## src/rtl/demux_pkg.sv

```systemverilog
// Shared lane count, slot width and slot type for the 1:4 beat collector.
// Latency: n/a (types and constants only).
// Backpressure: n/a.
package demux_pkg;
    localparam int NUM_LANES = 4;
    localparam int SLOT_W    = 2;
    typedef logic [SLOT_W-1:0] slot_t;
endpackage

```

## src/rtl/demux_lane_decode.sv

```systemverilog
// 2-to-4 one-hot lane write-enable decode, the inverse of the 4:1 slice mux select.
// Latency: combinational.
// Backpressure: none; all lanes stay low when en_i is low.
module demux_lane_decode
    import demux_pkg::*;
(
    input  slot_t                slot_i,
    input  logic                 en_i,
    output logic [NUM_LANES-1:0] lane_en_o
);

    always_comb begin
        lane_en_o = '0;
        for (int k = 0; k < NUM_LANES; k++) begin
            lane_en_o[k] = en_i && (slot_i == slot_t'(k));
        end
    end

endmodule

```

## src/rtl/demux_1to4_collect.sv

```systemverilog
// Collects four WIDTH-bit beats into one 4*WIDTH word; DEMUX_PARITY_EN adds out_parity.
// Latency: out_valid rises the cycle after the 4th accepted beat.
// Backpressure: in_ready drops only when a completion would overwrite an unconsumed word.
module demux_1to4_collect
    import demux_pkg::*;
#(
    parameter int WIDTH = 1
) (
    input  logic                       clk,
    input  logic                       rst_n,
    input  logic                       flush,
    input  logic [WIDTH-1:0]           in_data,
    input  logic                       in_valid,
    output logic                       in_ready,
    output logic [NUM_LANES*WIDTH-1:0] out_data,
    output logic                       out_valid,
    input  logic                       out_ready,
    output logic [SLOT_W-1:0]          slot
`ifdef DEMUX_PARITY_EN
    ,
    output logic                       out_parity
`endif
);

    slot_t                       slot_q, slot_d;
    logic [WIDTH-1:0]            lane_q [NUM_LANES-1];
    logic [NUM_LANES*WIDTH-1:0]  out_data_q, out_data_d;
    logic                        out_valid_q, out_valid_d;
    logic [NUM_LANES-1:0]        lane_en;
    logic                        accept;
    logic                        wr_en;
    logic                        complete;

    // Lane 3 is never stored: the final beat goes straight into the output word.
    assign in_ready = !((slot_q == slot_t'(NUM_LANES-1)) && out_valid_q && !out_ready);
    assign accept   = in_valid && in_ready;
    assign wr_en    = accept && !flush;

    demux_lane_decode u_decode (
        .slot_i    (slot_q),
        .en_i      (wr_en),
        .lane_en_o (lane_en)
    );

    assign complete = lane_en[NUM_LANES-1];

    always_comb begin
        slot_d      = slot_q;
        out_data_d  = out_data_q;
        out_valid_d = out_valid_q;
        if (flush) begin
            slot_d = '0;
        end else if (wr_en) begin
            slot_d = slot_q + slot_t'(1);
        end
        if (out_valid_q && out_ready) begin
            out_valid_d = 1'b0;
        end
        // A completion wins over a same-cycle consume: the new word replaces the old.
        if (complete) begin
            out_data_d  = {in_data, lane_q[2], lane_q[1], lane_q[0]};
            out_valid_d = 1'b1;
        end
    end

    always_ff @(posedge clk or negedge rst_n) begin
        if (!rst_n) begin
            slot_q      <= '0;
            out_data_q  <= '0;
            out_valid_q <= 1'b0;
            for (int k = 0; k < NUM_LANES-1; k++) begin
                lane_q[k] <= '0;
            end
        end else begin
            slot_q      <= slot_d;
            out_data_q  <= out_data_d;
            out_valid_q <= out_valid_d;
            for (int k = 0; k < NUM_LANES-1; k++) begin
                if (flush) begin
                    lane_q[k] <= '0;
                end else if (lane_en[k]) begin
                    lane_q[k] <= in_data;
                end
            end
        end
    end

`ifdef DEMUX_PARITY_EN
    logic parity_q;

    always_ff @(posedge clk or negedge rst_n) begin
        if (!rst_n) begin
            parity_q <= 1'b0;
        end else if (complete) begin
            parity_q <= ^{in_data, lane_q[2], lane_q[1], lane_q[0]};
        end
    end

    assign out_parity = parity_q;
`endif

    assign out_data  = out_data_q;
    assign out_valid = out_valid_q;
    assign slot      = slot_q;

endmodule

```

## config.mk

```make
export PLATFORM = asap7
export DESIGN_NAME = demux_1to4_collect
export DESIGN_NICKNAME = d
export VERILOG_FILES = /design/src/rtl/demux_pkg.sv /design/src/rtl/demux_lane_decode.sv /design/src/rtl/demux_1to4_collect.sv
export SDC_FILE = /design/constraint.sdc
export NUM_CORES = 1
export LEC_CHECK = 0
export BUFFER_PORTS_ARGS = -buffer_cell BUFx4_ASAP7_75t_R
export CORE_MARGIN = 0.5
export CORE_UTILIZATION = 40
export CORNER = TC
export CTS_BUF_LIST = BUFx8_ASAP7_75t_R
export DETAILED_ROUTE_END_ITERATION = 8
export PLACE_DENSITY_LB_ADDON = 0.08
export SYNTH_ARGS = -nofsm -noshare
export SYNTH_HDL_FRONTEND = slang
export SYNTH_SLANG_ARGS = --single-unit
```

## constraint.sdc

```tcl
# times in ps, capacitances in fF
create_clock -name clk -period 335 [get_ports clk]
set_input_delay 67 -clock clk [delete_from_list [all_inputs] [get_ports clk]]
set_output_delay 67 -clock clk [all_outputs]
set_load 2 [all_outputs]
```

Word-level counts from Yosys, hierarchy flattened

Index checks and enable logic that the tools add are counted.

Add/sub/neg operators: 1
Equality and inequality tests: 3
Multiplexer cells: 10
Reductions and logical operators: 18

Operators by type and width:

| operator              | count |
|---|---|
| $reduce_bool A2 Y1    | 5 |
| $logic_and A1 B1 Y1   | 9 |
| $mux W1               | 8 |
| $eq A2 B2 Y1 const B  | 2 |
| $mux W2               | 2 |
| $logic_not A1 Y1      | 3 |
| $add A2 B1 Y2 const B | 1 |
| $eq A2 B1 Y1 const B  | 1 |
| $logic_not A2 Y1      | 1 |

Register bits: 10
Input bits: 6
Output and inout bits: 8
Word-level logic and storage cells: 38

Logic depth before layout (Yosys ltp)

Gate-level depths: netlist of run 1.

Depth in word-level cells: 9
Depth in mapped cells: 5
Gate-level depth less buffers: 3

Cells and area by module

Synthesis of run 1 repeated with hierarchy kept, for this count alone.

Cell total of the unflattened synthesis: 53
Area total of the unflattened synthesis: 7.363 µm²

By module, submodules not included:

| module             | instances | cells an instance | area each (µm²) | seq. area each (µm²) |
|---|---|---|---|---|
| demux_1to4_collect | 1         | 47                | 6.853           | 3.791 |
| demux_lane_decode  | 1         | 6                 | 0.510           | 0.000 |

Worst setup path before layout of run 1

Ideal clock, no wire load.

Kind: reg2out
Start: register out_valid_q, in the netlist out_valid
End: output port in_ready
Arrival: 136.4 ps
Data required time: 268.0 ps
Slack: 131.6 ps
Stages on the path, launching flop included: 3
Buffers on the path: 0
Path through: DFFASRHQNx1 OR2x2 OR3x1

Longest elaborated chain between the ends: 3

Ends and longest elaborated chain:

| what                              | RTL line                 | text |
|---|---|---|
| start, declared                   | demux_1to4_collect.sv:28 | `logic out_valid_q, out_valid_d;` |
| start signal, assigned            | demux_1to4_collect.sv:77 | `out_valid_q <= out_valid_d;` |
| $logic_and A1 B1 Y1 (2 in series) | demux_1to4_collect.sv:35 | `assign in_ready = !((slot_q == slot_t'(NUM_LANES-1)) && out_valid_q && !out_ready);` |
| $logic_not A1 Y1                  | demux_1to4_collect.sv:35 |  |
| end, declared                     | demux_1to4_collect.sv:14 | `output logic in_ready,` |

Every way passes these cells.

Worst setup path in the final report of run 1

Same ends and word-level chain as after synthesis.

==> results of run 1 <==
[cells by family after synthesis]
kind of cell / synth area share [%]
other: 0.560
AND/OR/NAND/NOR: 23.3
buffers and inverters: 12.1
AO/OA/AOI/OAI: 15.5
flip-flops: 48.5
[critical path: cells and delay by family, from the launching register on]
family,cells,cell delay (ps)
flops,1,67
simple gates,2,73
buf+inv,1,31
[per-layer routing]
metal,up-vias,routed length (um),part of all wire (%)
M6,0,0,0
M5,0,7,5.2
M7,-,0,0
M1,219,-,-
M4,8,9,6.7
M3,33,64,48
M2,319,53,40
[cell usage in the layout (no fill, tap or decap), drive strengths merged]
master | netlist | routed
BUF | 4 | 17
INV | 11 | 11
DFFASRHQN | 10 | 10
TIEHI | 1 | 10
AND5 | 4 | 4
AOI21 | 4 | 4
OA211 | 4 | 4
NAND2 | 3 | 3
AO21 | 3 | 3
NOR2 | 2 | 2
AND2 | 2 | 2
OR4 | 2 | 2
OR2 | 1 | 1
OR3 | 1 | 1
OR5 | 1 | 1
NAND3 | 1 | 1
AND3 | 1 | 1
[where the power goes]
group	internal (uW)	switching [uW]	total [uW]
clock network	40.2	13.7	53.9
registers	33.0	4.26	37.2
logic	12.3	10.7	23.0
total	85.4	28.7	114
[path summary, 6_finish.rpt]
path | end | slack [ps] | cells after the start
setup / recovery | in_ready | 54 | 3
hold / removal | out_data[3]$_DFFE_PN0P_ | 25 | 1
setup reg to reg | out_data[3]$_DFFE_PN0P_ | 136 | 2
hold reg to reg | out_data[0]$_DFFE_PN0P_ | 59 | 1
max in group asynchronous | slot[1]$_DFFE_PN0P_ | 298 | 1
min in group clk | slot[0]$_DFFE_PN0P_ | 58 | 3
[state kept, by name (all words and copies together), names as in the netlist]
signal / count
slot: 2
lane_q: 3
out_data: 4
out_valid: 1
[area by class of cell]
cell class              instances  area (um^2)
fillers                       109         8.12
multi-input cells              29         3.03
flip-flops and latches         10         3.79
inverters                      11        0.554
clock buffers                   4        0.700
well taps                      32        0.933
tie cells                      10        0.437
repair buffers                 13         1.33
[per-stage QoR]
step / cells / hold WS [ps] / total power, uW
global route: 109 / 24.9 / 118
floorplan: 64 / 45.8 / 51.1
detailed placement: 105 / 58.6 / 60.9
CTS: 109 / 25.0 / 115
finish: 109 / 24.8 / 114
global placement: 105 / 58.2 / 60.6
==> results_dict.tcl, run 1 <==
set metrics [dict create \
    synthTopCellsByArea "DFFASRHQNx1_ASAP7_75t_R (49%), AND5x1_ASAP7_75t_R (6.0%), AOI21x1_ASAP7_75t_R (6.0%)" \
    post-route-period-util_pct 83.9 \
    placedInstanceArea_um2 10.1 \
    finalWorstSetupSlack_ps 54.0 \
    post-route-util_pct 57.0 \
    postLayoutCellArea_um2 10.8 \
    worstPathCellList "OR2x2 -> OR3x1 -> BUFx4" \
    grt_pass1_wl_um 230 \
    start_util_pct 41.4 \
    worstPathRequired_ps 268 \
    place.detailed.hpwl_um 103 \
    core-area_um2 18.9 \
    grt_busiest_layer "M2" \
    use_m3_pct 11.7 \
    yosys_register_bits 10 \
    static-leakage-power_uw 0.00783 \
    startpoint_type "flop" \
    areaGrowthSynthToFinish_pct 37.9 \
    die-area_um2 29.4 \
    antenna_left 0 \
    first_iter_violations 4 \
    worst_setup_path_startpoint "out_valid$_DFFE_PN0P_" \
    yosysMostFrequentCell "DFFASRHQNx1_ASAP7_75t_R" \
    cap_viol_max_count 0 \
    ir_worst_vdd_uv 3370 \
    report.final.slew_viol_count 0 \
    tritoncts_num_sinks 10 \
    die_width_um 5.42 \
    cts_tree "built" \
    setup_repair_after_global_routing_missed_its_margin "no" \
    synth_cell_types 22 \
    critPathMaxStageDelay_ps 67 \
    worst_setup_path_end_kind "output port" \
    cell_at_the_slowest_stage_of_the_critical_path "DFFASRHQNx1_ASAP7_75t_R" \
    report.final.hold_viol_count 0 \
    post-synth-top-area-cell "DFFASRHQNx1_ASAP7_75t_R" \
    outcome "finished, final reports clean" \
    cts.root.buffer_cell "BUFx8_ASAP7_75t_R" \
    post_cts.repair.setup_buffers 0 \
    largest_net_degree_at_the_start_of_global_routing 11 \
    fp.dieH_um 5.42 \
    mappedNetlistArea_um2 7.82 \
    finalWirelength_um 134 \
    seq_area_frac_synth_pct 48.5 \
    setup_tns_final_ps 0 \
    detailedRoute.firstPassIterationCount 2 \
    syn-mean-instance-area_um2 0.142 \
    timing.critical_path.fanout_max 6 \
    setup_clock_skew_after_layout_ps 0.961 \
    setup-violations-final 0 \
    placementRows 16 \
    max_freq_mhz 3560 \
    final_layout_size_suffix_gt1_share_pct 36.4 \
    nets 84 \
    routed_wire_length_per_instance_um 1.23 \
    critPathArrivalTime_ps 214 \
    relSlewSlack_pct 77.5 \
    avgViaCountPerCell 5.31 \
    synth_ff_type "DFFASRHQNx1_ASAP7_75t_R" \
    yosys.area.top_type_share_pct 48.5 \
    postSynth.asyncResetShare_pct 100 \
    place.port_buffers 13 \
    diodes 0 \
    place_worst_setup_slack_ps 80.1 \
    globalRouteTotalUtil_pct 6.85 \
    synth_cells 55 \
    critical_path.reg2reg.startpoint "slot[1]$_DFFE_PN0P_" \
    vias_in_the_first_global_route 535 \
    power.density_nw_per_um2 10600 \
    min_period_ps 281 \
    clk-insertion-delay-late_ps 42 \
    synth_top_cells_by_count "DFFASRHQNx1_ASAP7_75t_R (10), INVx1_ASAP7_75t_R (8), AND5x1_ASAP7_75t_R (4), AOI21x1_ASAP7_75t_R (4), OA211x2_ASAP7_75t_R (4)" \
    leftover_overflow_at_the_end_of_global_routing 0 \
    hp-class "in -> async" \
    path_clk_slew_ps 11 \
    weighted_congestion_at_the_end_of_routability_driven_global_placement 0.475 \
    htree_num_levels 1 \
    tightestPinTransition_ps 72.0 \
    dr_total_vias 579 \
    cts_buffers 3 \
    groute.layer.m2.usage_pct 15.3 \
    io_pins 14 \
    number_of_drc_violations_after_detailed_routing 0 \
    m4_usage_pct 1.96 \
    kind_of_critical_path "reg -> out" \
    ys.warnings.count 1 \
    cts-hold-fix-buffers 0 \
    clock_tree.buffer_depth 2 \
    post_cts_resize_count 0 \
]
Power figures use the tool's default switching activity.
==> run 2, diff against run 1 <==
ABC_AREA = 1   (was not set)
clock period = 265 ps   (was 335 ps; I/O delays follow)
==> run 2 against run 1 <==
Against the previous run:
- sequential power rose by 110%
- non-clock buffer count rose by 2
- clock power barely moved
- die area rose by 13%
- combinational power rose to 4.3 times the previous value
- final cell count rose by 14%
- largest power group is now combinational logic
==> results_dict.tcl, run 2 <==
set metrics [dict create \
    final_cells 124 \
    yosys.area.top_type_share_pct 41.9 \
    synth_ff_type "DFFASRHQNx1_ASAP7_75t_R" \
    r2r_slack_ps 57 \
    tightestPinTransition_ps 60.9 \
    detailedRoute.firstPassIterationCount 2 \
    htree_num_levels 1 \
    grt_pass1_wl_um 238 \
    report.final.slew_viol_count 0 \
    diodes 0 \
    leftover_overflow_at_the_end_of_global_routing 0 \
    tritoncts_num_sinks 10 \
    place_worst_setup_slack_ps 35.6 \
    kind_of_critical_path "reg -> out" \
    cts-hold-fix-buffers 0 \
    final_cell_mix "BUFx4_ASAP7_75t_R (13), INVx1_ASAP7_75t_R (10), NAND2x1_ASAP7_75t_R (10), DFFASRHQNx1_ASAP7_75t_R (10), TIEHIx1_ASAP7_75t_R (10)" \
    fp.dieH_um 5.75 \
    cts.root.buffer_cell "BUFx8_ASAP7_75t_R" \
    cell_at_the_slowest_stage_of_the_critical_path "DFFASRHQNx1_ASAP7_75t_R" \
    mostFrequentLayoutCell "BUFx4_ASAP7_75t_R" \
    postSynth.asyncResetShare_pct 100 \
    globalRouteTotalUtil_pct 5.85 \
    setup_repair_after_global_routing_missed_its_margin "no" \
    ys.warnings.count 1 \
    dr_total_vias 577 \
    post-synth-top-area-cell "DFFASRHQNx1_ASAP7_75t_R" \
    post_cts_resize_count 0 \
    finalWirelength_um 133 \
    worst_setup_path_startpoint "slot[0]$_DFFE_PN0P_" \
    cts_buffers 3 \
    number_of_drc_violations_after_detailed_routing 0 \
    cap_viol_max_count 0 \
    die-area_um2 33.1 \
    min_period_ps 240 \
    static-leakage-power_uw 0.00849 \
    timing.critical_path.fanout_max 5 \
    weighted_congestion_at_the_end_of_routability_driven_global_placement 0.488 \
    nets 98 \
    critPathArrivalTime_ps 187 \
    largest_net_degree_at_the_start_of_global_routing 11 \
    layout.filler_cells 124 \
    max_freq_mhz 4160 \
    areaGrowthSynthToFinish_pct 37.7 \
    final_layout_size_suffix_gt1_share_pct 37.8 \
    outcome "finished, final reports clean" \
    antenna_left 0 \
    report.final.hold_viol_count 0 \
    start_util_pct 41.9 \
    worstPathCellList "NOR2x2 -> NAND2x2 -> BUFx4" \
    first_iter_violations 2 \
    clock_tree.buffer_depth 2 \
    vias_in_the_first_global_route 563 \
    relSlewSlack_pct 81.0 \
    synthTopCellsByArea "DFFASRHQNx1_ASAP7_75t_R (42%), AO31x2_ASAP7_75t_R (10%), NAND2x1_ASAP7_75t_R (9.7%)" \
    place.port_buffers 13 \
    clk-insertion-delay-late_ps 42 \
    die_width_um 5.75 \
    finalWorstSetupSlack_ps 24.7 \
    worst_setup_path_end_kind "output port" \
    critical_path.reg2reg.startpoint "slot[0]$_DFFE_PN0P_" \
    critPathMaxStageDelay_ps 78 \
    startpoint_type "flop" \
    ir_worst_vdd_uv 6350 \
    place_inst 119 \
    setup-violations-final 0 \
    seq_area_frac_synth_pct 41.9 \
    cts_tree "built" \
    mappedNetlistArea_um2 9.04 \
    hp-class "in -> async" \
    power.density_nw_per_um2 18500 \
    routed_wire_length_per_instance_um 1.07 \
    post-route-period-util_pct 90.7 \
    core-area_um2 21.6 \
    synth_cells 63 \
    setup_clock_skew_after_layout_ps 0.896 \
    worstPathRequired_ps 212 \
    io_pins 14 \
    yosys_register_bits 10 \
    syn-mean-instance-area_um2 0.143 \
    setup_tns_final_ps 0 \
    synth_cell_types 17 \
    largest_reg_flops 4 \
    place.detailed.hpwl_um 112 \
    synth_top_cells_by_count "DFFASRHQNx1_ASAP7_75t_R (10), INVx1_ASAP7_75t_R (10), NAND2x1_ASAP7_75t_R (10), AOI21x1_ASAP7_75t_R (6)" \
    avgViaCountPerCell 4.65 \
    path_clk_slew_ps 11 \
    placementRows 17 \
]
run 2: logic make-up (layout without fill, tap and decap cells):
group	after synthesis	after routing	share of synthesized area [%]
AND/OR/NAND/NOR	25	25	28.4
buffers and inverters	14	32	7.58
AO/OA/AOI/OAI	13	13	21.6
flip-flops	10	10	41.9
other	1	10	0.484
run 2: final timing paths:
| kind | endpoint | cells after the start |
|---|---|---|
| setup / recovery | in_ready | 3 |
| hold / removal | lane_q[1]$_DFFE_PN0P_ | 1 |
| setup reg to reg | out_data[3]$_DFFE_PN0P_ | 6 |
| hold reg to reg | lane_q[1]$_DFFE_PN0P_ | 3 |
| max in group asynchronous | out_data[0]$_DFFE_PN0P_ | 1 |
| min in group clk | out_data[3]$_DFFE_PN0P_ | 3 |
run 2: cell type report:
type	instances	area [um^2]	share of cell area, %
Timing Repair Buffer	15	1.50	12.1
Tap cell	34	0.991	7.96
Sequential cell	10	3.79	30.4
Tie cell	10	0.437	3.51
Clock buffer	3	0.525	4.22
Multi-Input combinational cell	38	4.52	36.3
Inverter	14	0.685	5.50
run 2: timing repair:
item                                    4_1_cts  5_1_grt
setup buffers                                 2        0
hold endpoints to repair                      0        0
endpoints found under the setup margin        1        0
run 2: per-stage QoR:
stage          power [uW]  hold slack [ps]  cell area (um^2)  utilization (%)
3_5_place_dp          177             56.7              11.8             54.5
6_report              231             11.6              12.5             57.7
2_1_floorplan         146             31.8              9.43                -
5_1_grt               239             12.0              12.5             57.7
3_3_place_gp          176             56.6              11.8             54.5
4_1_cts               233             11.9              12.5             57.7
run 2: critical path: cells and delay by family (launching register included):
kind	cells	cell delay (ps)
flops	1	78
simple gates	2	39
buf+inv	1	27
run 2: layer usage:
layer / part of all wire, % / up-vias / GRT usage, % / routed length (um)
M7: 0 / - / 0 / 0
M6: 0 / 0 / 0 / 0
M5: 2.3 / 0 / 2.61 / 3
M4: 6.0 / 9 / 3.03 / 8
M3: 50 / 20 / 10.9 / 66
M2: 41 / 309 / 12.5 / 54
M1: - / 239 / - / -
run 2: where the power goes:
| part | internal (uW) | total [uW] | switching, uW |
|---|---|---|---|
| combinational | 49.9 | 97.9 | 48.0 |
| clock | 38.2 | 53.6 | 15.3 |
| sequential | 65.3 | 79.2 | 13.9 |
==> run 3, diff against run 2 <==
CORE_UTILIZATION = 56   (was 40)
==> run 3 against run 2 <==
Against the previous run:
- sequential cell count unchanged
- maximum frequency down 2.0%
- final cell count down 4.8%
- non-clock buffer count unchanged
==> results_dict.tcl, run 3 (synthesis results as in run 2) <==
set metrics [dict create \
    setup_tns_final_ps 0 \
    critPathArrivalTime_ps 192 \
    htree_num_levels 1 \
    max_freq_mhz 4080 \
    largest_net_degree_at_the_start_of_global_routing 11 \
    clk-insertion-delay-late_ps 42 \
    mostFrequentLayoutCell "BUFx4_ASAP7_75t_R" \
    worst_setup_path_end_kind "output port" \
    weighted_congestion_at_the_end_of_routability_driven_global_placement 0.500 \
    antenna_left 0 \
    relSlewSlack_pct 80.7 \
    startpoint_type "flop" \
    avgViaCountPerCell 5.13 \
    multi_input_comb_area_um2 4.52 \
    final_layout_size_suffix_gt1_share_pct 37.8 \
    tightestPinTransition_ps 61.9 \
    sequential_cell_area_um2 3.79 \
    layout.filler_cells 69 \
    post-route-period-util_pct 92.5 \
    static-leakage-power_uw 0.00849 \
    timing.critical_path.fanout_max 5 \
    fp.dieH_um 5.02 \
    place.port_buffers 13 \
    cts-hold-fix-buffers 0 \
    start_util_pct 60.7 \
    leftover_overflow_at_the_end_of_global_routing 0 \
    ir_worst_vdd_uv 5180 \
    path_clk_slew_ps 11 \
    critPathMaxStageDelay_ps 79 \
    postLayoutCellArea_um2 12.3 \
    areaGrowthSynthToFinish_pct 35.8 \
    grt_pass1_wl_um 243 \
    final_cell_mix "BUFx4_ASAP7_75t_R (13), INVx1_ASAP7_75t_R (10), NAND2x1_ASAP7_75t_R (10), DFFASRHQNx1_ASAP7_75t_R (10), TIEHIx1_ASAP7_75t_R (10)" \
    cell_at_the_slowest_stage_of_the_critical_path "DFFASRHQNx1_ASAP7_75t_R" \
    fin_worst_hold_slack_ps 11.2 \
    io_pins 14 \
    core-area_um2 14.9 \
    detailedRoute.firstPassIterationCount 1 \
    finalWorstSetupSlack_ps 19.8 \
    cts_buffers 3 \
    first_iter_violations 0 \
    number_of_drc_violations_after_detailed_routing 0 \
    tritoncts_num_sinks 10 \
    setup-violations-final 0 \
    setup_repair_after_global_routing_missed_its_margin "no" \
    vias_in_the_first_global_route 590 \
    kind_of_critical_path "reg -> out" \
    place_inst 114 \
    routed_wire_length_per_instance_um 1.19 \
    cts_tree "built" \
    finalWirelength_um 140 \
    place_worst_setup_slack_ps 42.5 \
    placedInstanceArea_um2 11.7 \
    hp-class "in -> async" \
    dr_total_vias 605 \
    cts.root.buffer_cell "BUFx8_ASAP7_75t_R" \
    setup_clock_skew_after_layout_ps 1.13 \
    diodes 0 \
    cap_viol_max_count 0 \
    die-area_um2 25.2 \
    nets 98 \
    final_cells 118 \
    report.final.hold_viol_count 0 \
    min_period_ps 245 \
    worstPathRequired_ps 212 \
    globalRouteTotalUtil_pct 8.82 \
    clock_tree.buffer_depth 2 \
    place.detailed.hpwl_um 105 \
    placementRows 14 \
    outcome "finished, final reports clean" \
    die_width_um 5.02 \
    largest_reg_flops 4 \
    worstPathCellList "NOR2x2 -> NAND2x2 -> BUFx4" \
    report.final.slew_viol_count 0 \
    power.density_nw_per_um2 18900 \
]
[run 3: cell counts in the layout (fill, tap and decap cells not counted)]
Identical to the previous run, type by type.
[run 3: stage by stage]
step,total power (uW),util (%)
floorplan,146,-
global placement,177,78.3
detailed placement,178,78.3
CTS,233,82.4
global route,240,82.4
finish,232,82.4
[run 3: power by group]
| group | switching [uW] | total, uW | internal, uW |
|---|---|---|---|
| Clock | 15.4 | 53.6 | 38.2 |
| Sequential | 14.3 | 79.6 | 65.3 |
| Combinational | 48.8 | 98.7 | 49.9 |
[run 3: area by class of cell]
cell class	count	area share (%)
tie cells	10	3.56
repair buffers	15	12.2
inverters	14	5.58
flip-flops and latches	10	30.9
well taps	28	6.65
clock buffers	3	4.28
multi-input cells	38	36.8
[run 3: worst paths after layout]
kind / start / to / slack, ps / cells after the start
setup / recovery: slot[0]$_DFFE_PN0P_ / in_ready / 20 / 3
hold / removal: rst_n / slot[0]$_DFFE_PN0P_ / 11 / 1
setup reg to reg: slot[0]$_DFFE_PN0P_ / out_data[3]$_DFFE_PN0P_ / 51 / 6
hold reg to reg: lane_q[2]$_DFFE_PN0P_ / lane_q[2]$_DFFE_PN0P_ / 73 / 3
max in group asynchronous: rst_n / out_data[2]$_DFFE_PN0P_ / 241 / 1
min in group clk: in_data / out_data[3]$_DFFE_PN0P_ / 43 / 3
[run 3: what timing repair did]
item,CTS,global route
resized for setup,0,0
setup endpoints to repair,1,0
setup buffers,1,0
[run 3: layer usage]
layer  GRT usage (%)  share of wire, %  routed length, um  vias to the layer above
M3              17.8                53                 74                       30
M2              19.1                35                 49                      322
M1                 -                 -                  -                      239
M5              4.43               3.6                  5                        2
M4              1.86               7.1                 10                       12
M6                 0                 0                  0                        0
M7                 0                 0                  0                        -
[run 3: worst max-delay path: cells and delay by family, from the launching register on]
kind          cells  cell delay (ps)
buf+inv           1               27
simple gates      2               42
flops             1               79
